===== src/rtl/control_sequencer.sv =====
// Microstep counter and microcode decoder for the 8-bit computer.
// Produces the 16-bit control word from the current step, opcode and ALU flags.
module control_sequencer #(
  parameter int NUM_STEPS = 5,
  parameter bit EARLY_END = 1'b1
) (
  input  logic        clk,
  input  logic        rst_n,
  input  logic [3:0]  opcode,
  input  logic        carry_flag,
  input  logic        zero_flag,
  output logic [15:0] ctrl,
  output logic [2:0]  step,
  output logic        halted
);

  localparam logic [2:0]  LAST_STEP = 3'(NUM_STEPS - 1);
  localparam logic [3:0]  OP_HLT    = 4'hF;
  localparam logic [15:0] CW_HLT    = 16'h8000;

  logic [2:0] r_step;
  logic       r_halted;
  logic [2:0] w_step_inc;
  logic [2:0] w_step_nxt;
  logic       w_halted_nxt;

  function automatic logic [15:0] decode(input logic [2:0] s, input logic [3:0] op,
                                         input logic c, input logic z);
    logic [15:0] w;
    w = 16'h0000;
    case (s)
      3'd0: w = 16'h4004;
      3'd1: w = 16'h1408;
      3'd2: begin
        case (op)
          4'h1, 4'h2, 4'h3, 4'h4: w = 16'h4800;
          4'h5:    w = 16'h0A00;
          4'h6:    w = 16'h0802;
          4'h7:    w = c ? 16'h0802 : 16'h0000;
          4'h8:    w = z ? 16'h0802 : 16'h0000;
          4'hE:    w = 16'h0110;
          4'hF:    w = CW_HLT;
          default: w = 16'h0000;
        endcase
      end
      3'd3: begin
        case (op)
          4'h1:       w = 16'h1200;
          4'h2, 4'h3: w = 16'h1020;
          4'h4:       w = 16'h2100;
          default:    w = 16'h0000;
        endcase
      end
      3'd4: begin
        case (op)
          4'h2:    w = 16'h0281;
          4'h3:    w = 16'h02C1;
          default: w = 16'h0000;
        endcase
      end
      default: w = 16'h0000;
    endcase
    return w;
  endfunction

  always_ff @(posedge clk or negedge rst_n) begin
    if (!rst_n) begin
      r_step   <= 3'd0;
      r_halted <= 1'b0;
    end else begin
      r_step   <= w_step_nxt;
      r_halted <= w_halted_nxt;
    end
  end

  // HLT freezes the counter at T2; steps 0 and 1 never end early since opcode is stale.
  always_comb begin
    w_step_inc   = r_step + 3'd1;
    w_step_nxt   = w_step_inc;
    w_halted_nxt = r_halted;
    if (r_halted) begin
      w_step_nxt = r_step;
    end else if (r_step == 3'd2 && opcode == OP_HLT) begin
      w_step_nxt   = r_step;
      w_halted_nxt = 1'b1;
    end else if (r_step == LAST_STEP) begin
      w_step_nxt = 3'd0;
    end else if (EARLY_END && r_step >= 3'd2 &&
                 decode(w_step_inc, opcode, carry_flag, zero_flag) == 16'h0000) begin
      w_step_nxt = 3'd0;
    end
  end

  always_comb begin
    ctrl = 16'h0000;
    if (!rst_n)
      ctrl = 16'h0000;
    else if (r_halted)
      ctrl = CW_HLT;
    else
      ctrl = decode(r_step, opcode, carry_flag, zero_flag);
  end

  assign step   = r_step;
  assign halted = r_halted;

endmodule


===== config.mk =====
export PLATFORM = asap7
export DESIGN_NAME = control_sequencer
export DESIGN_NICKNAME = d
export VERILOG_FILES = /design/src/rtl/control_sequencer.sv
export SDC_FILE = /design/constraint.sdc
export NUM_CORES = 1
export LEC_CHECK = 0
export BUFFER_PORTS_ARGS = -buffer_cell BUFx2_ASAP7_75t_R
export CAP_MARGIN = 0
export CORE_MARGIN = 1.5
export CORE_UTILIZATION = 48
export CORNER = BC
export DETAILED_ROUTE_END_ITERATION = 10
export GPL_ROUTABILITY_DRIVEN = 0
export PLACE_DENSITY = 0.79
export SLEW_MARGIN = 5
export SYNTH_ARGS = -nofsm -noshare
export SYNTH_HDL_FRONTEND = slang
export SYNTH_SLANG_ARGS = --single-unit

===== constraint.sdc =====
# times in ps, capacitances in fF
create_clock -name clk -period 221 [get_ports clk]
set_input_delay 44.2 -clock clk [delete_from_list [all_inputs] [get_ports clk]]
set_output_delay 44.2 -clock clk [all_outputs]
set_load 2 [all_outputs]

## Word level (Yosys, flattened, before mapping)

Index checks and enable logic that the tools add are counted.

- Bits in registers: 4
- Logic and storage cells: 48

- Add/sub/neg operators: 1
- Order comparisons: 1
- Equality and inequality tests: 18
- Mux-type cells: 16
- Bitwise logic cells: 2
- Reduce and logical (&&, ||, !) cells: 8

Operators with widths:

| cell | number |
|---|---|
| case mux 16 bit (5 select lines) | 2 |
| case mux 16 bit (7 select lines) | 1 |
| two-way mux 16 bit | 5 |
| case mux 14 bit (3 select lines) | 1 |
| two-way mux 12 bit | 2 |
| case mux 10 bit (2 select lines) | 1 |
| == test 4 x 3 -> 1 bit (second input constant) | 4 |
| zero test 16 bit | 1 |
| == test 3 x 2 -> 1 bit (second input constant) | 4 |
| == test 4 bit (second input constant) | 3 |
| == test 4 x 2 -> 1 bit (second input constant) | 2 |
| == test 3 x 1 -> 1 bit (second input constant) | 2 |
| == test 3 bit (second input constant) | 2 |
| zero test 3 bit | 2 |
| two-way mux 3 bit | 2 |
| == test 4 x 1 -> 1 bit (second input constant) | 1 |
| OR reduction 4 bit | 1 |
| adder 3 x 1 -> 3 bit (second input constant) | 1 |
| greater-or-equal comparator 3 x 2 -> 1 bit (second input constant) | 1 |
| logical AND 1 bit | 2 |
| two-way mux 1 bit | 2 |
| inverter 1 bit | 2 |
| AND reduction 2 bit | 1 |
| OR reduction 2 bit | 1 |

## Logic depth before layout (Yosys ltp)

Gate-level depths: netlist of the first run.

- Word-level depth: 11
- Gate-level depth with buffers: 5

## Least setup slack after synthesis of the first run

Ideal clock, no wire load.

- Path type: register -> output
- Start point: register r_step[0], in the netlist step[0]
- End point: output ctrl[10]
- Arrival time: 131.8 ps
- Required time: 176.8 ps
- Path slack: 45.0 ps
- Cell stages (with the launch flop): 5
- Path buffers: 1
- Cells stage by stage: DFFASRHQNx1 -> INVx2 -> AND2x2 -> AND3x1 -> BUFx2

- Longest elaborated chain between the ends: 4
- Elaborated cells between the ends (all ways): 8
- Those cells by class: 4 x eq/ne; 3 x mux; 1 x reduce/logical

Ends and longest elaborated chain:

| element | line | source |
|---|---|---|
| start: declaration | 21 | `logic [2:0] r_step;` |
| start signal: assignment | 71 | `r_step <= w_step_nxt;` |
| == test 3 bit, or another cell as far along | 31 | `case (s)` |
| case mux 16 bit (5 select lines) * | 31 |  |
| two-way mux 16 bit * | 98 | `else if (r_halted)` |
| two-way mux 16 bit * | 96 | `if (!rst_n)` |
| end: declaration | 12 | `output logic [15:0] ctrl,` |

Every way passes the cells marked *; elsewhere a longest branch is shown, timed or not.

## Worst setup path in the final report of the first run

- Start point: register r_step[0], in the netlist step[0]
- End point: output ctrl[15]

The elaborated chain is that of the path after synthesis.

==> impl_metrics.ini, run 1 <==
[timing]
setup_violations = 0
worst_clock_skew_ps = 0.941
layout_setup_ws_ps = 5.46
fin_hold_ws_ps = 16.0
finalSetupTns_ps = 0
period_needed_ps = 216
slew_violations = 0
fin_crit_sh = 0.975
relSlewSlack = 0.864
worst_slew_pin_slew_ps = 43.4
finalHoldViolations = 0
fmax_mhz = 4640
rsz0062_at_grt = no

[detailed_routing]
drc_errors = 0
wl_per_cell_um = 1.56
via_per_inst = 6.20
first_pass_iters = 3
m2_length_um = 73
m3WireLength_um = 94
antenna_left = 0
wirelength_um = 207
vias = 825
wl_m4_um = 26
highest_layer = M5
drt_iter0_markers = 39

[logic_synthesis]
yosys_warnings = 1
synth-adder-area-share = 0
synthesis.area_um2 = 8.72
ys.flop_type = DFFASRHQNx1
ys_seq_elements = 4
netlist_top_cells_area = DFFASRHQNx1 17%, AND5x1 9.4%, BUFx6f 8.4%
syn_area_per_cell_um2 = 0.116
yosysUniqueCellTypes = 27
synthCells = 75
async_flop_share = 1.00
synth_top_area_frac = 0.174
synth_seq_area_share = 0.174
synth_comb_area_leader = simple AND/OR/NAND/NOR gates
synth_xor_area_frac = 0.0184
synth.most_common_cell = AND5x1
synth_area_leader_cell = DFFASRHQNx1
synth_compound_area_frac = 0.199
yosys.area_share.simple = 0.430

[placement]
pre_cts_slack_ps = 20.9
dp.cells = 128
portBuffers = 27
dp_hpwl_um = 169

[global_routing]
grt_use_total = 0.0497
grt_overflow = 0
grt_pass1_vias = 781
grt_pass1_wl_um = 343
grt_max_degree = 12

[setup_path]
worstSetupStartpointType = flip-flop
reg2reg_from = step[0]
r2r_slack_ps = 79
crit_end = ctrl[15]
r2r_end = halted
crit_buf_inv = 1
end_kind = output port
cp-startpoint = step[0]
worstPathRequired_ps = 177
path_class = flip-flop to output port
slowest_delay_ps = 54
cp_max_fo = 7
reg2reg_depth = 3
cp_data_arrival_time_ps = 171
crit_slowest_cell = DFFASRHQNx1
crit_family = simple AND/OR/NAND/NOR gates
critical_path.cell_chain = AND2x4, AND5x1, OA21x2, BUFx2
path_depth = 4

[die]
die_h_um = 7.26
start_util = 0.511
core_um2 = 17.1
io_pins = 28
row_count = 15
die_area_um2 = 52.7
die_width_um = 7.26

[clock_tree]
clockBufferDepth = 2
cts_buffers = 3
cts_root_buffer = BUFx2
cts_tree = done
clock_latency_ps = 26
cts_hold_buf = 0
cts.sinks = 4
clkTransAtPathRegs_ps = 8
cts_max_level = 1

[outcome]
status = finished clean

[finish]
area_delta_synth_final_pct = 28.9
fillers = 101
diodes = 0
stdcell_count = 133
nets = 113
drive_gt1_frac = 0.563

[flow_run]
drv_cap = 0

[worst_hold_path]
worstHoldPathType = primary input to async pin

[power_and_ir_drop]
leakage_nw = 6.91
vdd_drop_max_uv = 9940
power_density_nw_per_um2 = 26000
[area by class of cell]
type,instances,area (um^2),area share
Tie cell,4,0.175,0.0156
Tap cell,30,0.875,0.0778
Inverter,7,0.350,0.0311
Clock buffer,3,0.219,0.0195
Multi-Input combinational cell,53,5.70,0.507
Timing Repair Buffer,32,2.41,0.214
Sequential cell,4,1.52,0.135
[per-stage QoR]
step	utilization	power (mW)	instance area, um^2
finish	0.659	0.292	11.2
global route	0.659	0.303	11.2
CTS	0.656	0.289	11.2
detailed placement	0.632	0.249	10.8
global placement	0.632	0.247	10.8
floorplan	-	0.228	8.85
[cell usage in the layout (no fill, tap or decap)]
cell type    count
BUFx2           30
AND5x1           7
INVx1            5
AND3x1           5
OA211x2          5
NOR2x1           5
AND4x1           5
NAND2x1          5
BUFx3            5
DFFASRHQNx1      4
TIEHIx1          4
AND2x4           3
AND2x2           3
OA21x2           3
OR3x1            2
AO21x1           2
OR2x2            2
INVx2            1
INVx3            1
OAI21x1          1
OA31x2           1
XNOR2x2          1
AND4x2           1
AO21x2           1
AO31x2           1
[registers in the layout, summed over array words and instances (netlist names)]
register / count
halted: 1
step: 3
[where the power goes]
| part | internal [mW] | total, mW | switching [mW] |
|---|---|---|---|
| Clock | 0.0179 | 0.0296 | 0.0117 |
| Combinational | 0.104 | 0.204 | 0.0991 |
| Sequential | 0.0417 | 0.0590 | 0.0174 |
[routing by layer]
layer / vias up / GRT usage
M7: - / 0
M6: 0 / 0
M5: 0 / 0.0198
M4: 12 / 0.0260
M3: 62 / 0.0877
M2: 431 / 0.110
M1: 320 / -
[logic make-up after synthesis]
family,count (synthesis)
compound gates,14
xor+xnor,1
buf+inv,17
flops,4
other cells,1
simple gates,38
[what timing repair did]
| item | in CTS | in global routing |
|---|---|---|
| setup buffers | 2 | 0 |
| cloned | 0 | 0 |
| resized for setup | 0 | 1 |
| endpoints found under the setup margin | 1 | 1 |
[how the worst min path moves through the flow]
stage,endpoint,startpoint,depth (start not counted),slack [ps]
2_1_floorplan,halted,rst_n,0,27
3_3_place_gp,halted,rst_n,1,49
3_5_place_dp,step[2],rst_n,1,49
4_1_cts,halted,rst_n,1,16
5_1_grt,step[0],rst_n,1,15
6_report,step[0],rst_n,1,16
(Power assumes the default switching activity.)
==> inputs of run 2 (changes only) <==
--- a/config.mk
+++ b/config.mk
@@ -12,7 +12,7 @@
 export CORNER = BC
 export DETAILED_ROUTE_END_ITERATION = 10
 export GPL_ROUTABILITY_DRIVEN = 0
-export PLACE_DENSITY = 0.79
+export PLACE_DENSITY_LB_ADDON = 0.25
 export SLEW_MARGIN = 5
 export SYNTH_ARGS = -nofsm -noshare
 export SYNTH_HDL_FRONTEND = slang
==> run 2 against run 1 <==
Compared with the run above: setup slack improved by 1.3 ps; critical path depth unchanged; clock power about the same; utilization increased by 0.17 points; clock-buffer cell count unchanged; register-to-register slack about the same; first-iteration DRC count decreased by 44%; sequential power decreased by 6.4%; design area increased by 0.26%; flip-flop and latch count unchanged; clock skew decreased by 0.18 ps; maximum frequency increased by 0.63%; critical path type unchanged; largest power group unchanged.
==> impl_metrics.ini, run 2 (synthesis results as in run 1) <==
[detailed_routing]
drc_errors = 0
wl_per_cell_um = 1.60
via_per_inst = 6.26
antenna_left = 0
drt_iter0_markers = 22
vias = 839
wirelength_um = 214
first_pass_iters = 2

[finish]
area_delta_synth_final_pct = 29.3
largest_reg_flops = 3
layout_common_cells = 30 x BUFx2, 7 x AND5x1, 6 x BUFx3
drive_gt1_frac = 0.567
final_common_cell = BUFx2
nets = 114
final_util = 0.661
diodes = 0

[setup_path]
crit_slowest_cell = DFFASRHQNx1
path_class = flip-flop to output port
critical_path.cell_chain = INVx3, AND5x1, OA21x2, BUFx2
end_kind = output port
worstPathRequired_ps = 177
cp_data_arrival_time_ps = 170
worstSetupStartpointType = flip-flop
slowest_delay_ps = 55
cp_max_fo = 11

[clock_tree]
cts_setup_buffers = 3
cts_root_buffer = BUFx2
cts_max_level = 1
cts_buffers = 3
cts-resized-gates = 0
cts_tree = done
clock_latency_ps = 26
cts.sinks = 4
cts_hold_buf = 0
clkTransAtPathRegs_ps = 8
clockBufferDepth = 2

[die]
core_um2 = 17.1
start_util = 0.511
die_h_um = 7.26
row_count = 15
die_area_um2 = 52.7
io_pins = 28
die_width_um = 7.26

[timing]
worst_clock_skew_ps = 0.763
fmax_mhz = 4670
rsz0062_at_grt = no
finalSetupTns_ps = 0
slew_violations = 0
period_needed_ps = 214
worst_slew_pin_slew_ps = 41.5
relSlewSlack = 0.870
fin_crit_sh = 0.969
setup_violations = 0
finalHoldViolations = 0

[global_routing]
grt_pass1_wl_um = 342
grt_pass1_vias = 770
grt_use_total = 0.0503
grt_overflow = 0
grt_max_degree = 12

[placement]
dp_hpwl_um = 168
portBuffers = 27

[flow_run]
drv_cap = 0

[power_and_ir_drop]
power_density_nw_per_um2 = 26200
vdd_drop_max_uv = 9040
leakage_nw = 6.87

[outcome]
status = finished clean

[worst_hold_path]
worstHoldPathType = primary input to async pin
run 2: cell count changes in the layout (fill, tap and decap cells not counted), sizes merged:
cell	change
BUF	+1
run 2: layout make-up:
type	count	area, um^2
fill	105	5.79
tap	30	0.875
tie	4	0.175
clock buffer	3	0.219
multi-input combinational	53	5.64
inverter	7	0.350
timing repair buffer	33	2.49
sequential	4	1.52
run 2: per-stage QoR:
stage	instance area [um^2]	total power, mW	cells	setup slack (ps)	hold slack (ps)
2_1_floorplan	8.85	0.228	78	45.0	27.3
3_3_place_gp	10.8	0.248	128	21.8	48.9
3_5_place_dp	10.8	0.249	128	20.9	49.5
4_1_cts	11.3	0.294	134	8.35	15.6
5_1_grt	11.3	0.305	134	2.47	15.1
6_report	11.3	0.295	134	6.80	16.0
run 2: critical path: cells and delay by family, from the launching register on:
kind / cells / cell delay [ps]
DFF: 1 / 55
and+or+nand+nor: 1 / 34
buffers and inverters: 2 / 34
AOI/OAI and AO/OA: 1 / 18
run 2: path summary, 6_finish.rpt:
check                           from       end  slack [ps]  depth (start not counted)
setup / recovery             step[1]  ctrl[15]           7                          4
hold / removal                 rst_n   step[0]          16                          1
setup reg to reg             step[1]    halted          80                          3
hold reg to reg              step[2]   step[2]          65                          2
max in group asynchronous      rst_n   step[1]         195                          1
min in group clk           opcode[1]   step[2]          61                          3
run 2: metal layers:
layer  routed length [um]  GRT usage  vias to the layer above
M7                      0          0                        -
M6                      0          0                        0
M5                      8     0.0173                        0
M4                     22     0.0187                       15
M3                    102     0.0994                       67
M2                     80      0.109                      435
M1                      -          -                      322
run 2: report_power, final:
| group | switching [mW] | leakage [nW] | internal (mW) |
|---|---|---|---|
| logic | 0.104 | 6.29 | 0.106 |
| clock network | 0.0120 | 0.130 | 0.0179 |
| registers | 0.0136 | 0.449 | 0.0416 |
==> inputs of run 3 (changes only) <==
--- a/config.mk
+++ b/config.mk
@@ -10,6 +10,7 @@
 export CORE_MARGIN = 1.5
 export CORE_UTILIZATION = 48
 export CORNER = BC
+export CTS_CLUSTER_SIZE = 8
 export DETAILED_ROUTE_END_ITERATION = 10
 export GPL_ROUTABILITY_DRIVEN = 0
 export PLACE_DENSITY_LB_ADDON = 0.25
==> constraint.sdc (replaced) <==
# times in ps, capacitances in fF
create_clock -name clk -period 221 [get_ports clk]
set_input_delay 33.15 -clock clk [delete_from_list [all_inputs] [get_ports clk]]
set_output_delay 33.15 -clock clk [all_outputs]
set_load 2 [all_outputs]
==> run 3 against run 2 <==
Compared with the run above: setup slack improved by 2.5 ps; wire length down 5.1%; final cell count is 3.7% lower; largest power group unchanged; clock skew down 0.056 ps.
==> impl_metrics.ini, run 3 (synthesis results as in run 1) <==
[timing]
rsz0062_at_grt = no
worst_clock_skew_ps = 0.707
finalSetupTns_ps = 0
worst_slew_pin_slew_ps = 56.2
slew_violations = 0
fmax_mhz = 4720
fin_hold_ws_ps = 6.14
fin_crit_sh = 0.958
setup_violations = 0
period_needed_ps = 212
finalHoldViolations = 0
relSlewSlack = 0.824

[clock_tree]
cts_root_buffer = BUFx2
cts_max_level = 1
cts_hold_buf = 0
clockBufferDepth = 2
cts-resized-gates = 0
cts_setup_buffers = 0
clock_latency_ps = 25
clkTransAtPathRegs_ps = 7
cts_buffers = 3
cts_tree = done
cts.sinks = 4

[global_routing]
grt_pass1_vias = 670
grt_overflow = 0
busiest_layer = M2
use_m3 = 0.0767
grt_use_total = 0.0451
m2_usage = 0.108
grt_pass1_wl_um = 303
grt_max_degree = 12
use_m4 = 0.0211

[detailed_routing]
antenna_left = 0
wl_m4_um = 23
first_pass_iters = 2
drt_iter0_markers = 15
wl_per_cell_um = 1.57
vias = 798
m2_length_um = 82
wirelength_um = 203
via_per_inst = 6.19
m3WireLength_um = 86
drc_errors = 0

[finish]
largest_reg_flops = 3
area_delta_synth_final_pct = 24.2
nets = 109
diodes = 0
layout_common_cells = 30 x BUFx2, 7 x AND5x1
final-seq-area_um2 = 1.52
fillers = 106
drive_gt1_frac = 0.545
final_common_cell = BUFx2
multiInputGateArea_um2 = 5.64

[setup_path]
cp_max_fo = 10
crit_family = flip-flops
worstSetupStartpointType = flip-flop
cp_data_arrival_time_ps = 179
critical_path.cell_chain = AND2x4, AND5x1, OA211x2, BUFx2
crit_slowest_cell = DFFASRHQNx1
end_kind = output port
worstPathRequired_ps = 188
path_class = flip-flop to output port
crit_buf_inv = 1
slowest_delay_ps = 61

[die]
die_width_um = 7.26
core_um2 = 17.1
start_util = 0.511
die_area_um2 = 52.7
die_h_um = 7.26
io_pins = 28
row_count = 15

[power_and_ir_drop]
sw_frac_of_total = 0.458
switchingPower_uw = 122
pwr-share-seq = 0.253
power_density_nw_per_um2 = 24600
vdd_drop_max_uv = 7290
combPwrFrac = 0.640
power_frac_clock = 0.107
leakage_nw = 6.52
p_int_uw = 145

[flow_run]
drv_cap = 0

[worst_hold_path]
worstHoldPathType = primary input to async pin

[placement]
dp_hpwl_um = 163
portBuffers = 27

[outcome]
status = finished clean
## run 3: cell count changes in the layout (fill, tap and decap cells not counted), sizes merged
cell | previous run | this run
BUF | 36 | 31
## run 3: final cells by class
cell class              count  share of cell area
inverters                   7              0.0323
clock buffers               3              0.0202
multi-input cells          53               0.521
flip-flops and latches      4               0.140
well taps                  30              0.0808
repair buffers             28               0.190
tie cells                   4              0.0162
## run 3: worst reg2reg max path, stage delays in order (launching register included)
cell,delay (ps)
DFFASRHQNx1,61
INVx3,24
AND5x1,35
OR2x2,17
## run 3: final timing paths
check / startpoint / to / slack (ps) / depth (start not counted)
setup / recovery: halted / ctrl[8] / 9 / 4
hold / removal: rst_n / step[2] / 6 / 1
setup reg to reg: step[1] / halted / 70 / 3
hold reg to reg: halted / step[2] / 64 / 2
max in group asynchronous: rst_n / step[0] / 205 / 1
min in group clk: opcode[1] / step[2] / 51 / 3
## run 3: per-stage QoR
stage	cells	area (um^2)	util	setup slack [ps]	power [mW]
5_1_grt	129	10.8	0.635	4.83	0.276
3_3_place_gp	126	10.6	0.622	38.5	0.238
4_1_cts	129	10.8	0.635	9.60	0.267
3_5_place_dp	126	10.6	0.622	36.7	0.239
2_1_floorplan	78	8.85	-	56.0	0.228
6_report	129	10.8	0.635	9.28	0.267
## run 3: power groups by stage
stage               Sequential [mW]  Clock [mW]  Combinational [mW]
floorplan                    0.0520           0               0.176
global placement             0.0673           0               0.170
detailed placement           0.0681           0               0.170
CTS                          0.0678      0.0285               0.171
global route                 0.0690      0.0293               0.178
finish                       0.0676      0.0284               0.171
## run 3: layer usage
layer | share of wire | vias to the layer above
M5 | 0.054 | 0
M4 | 0.11 | 11
M3 | 0.42 | 55
M1 | - | 312
M7 | 0 | -
M2 | 0.40 | 420
M6 | 0 | 0
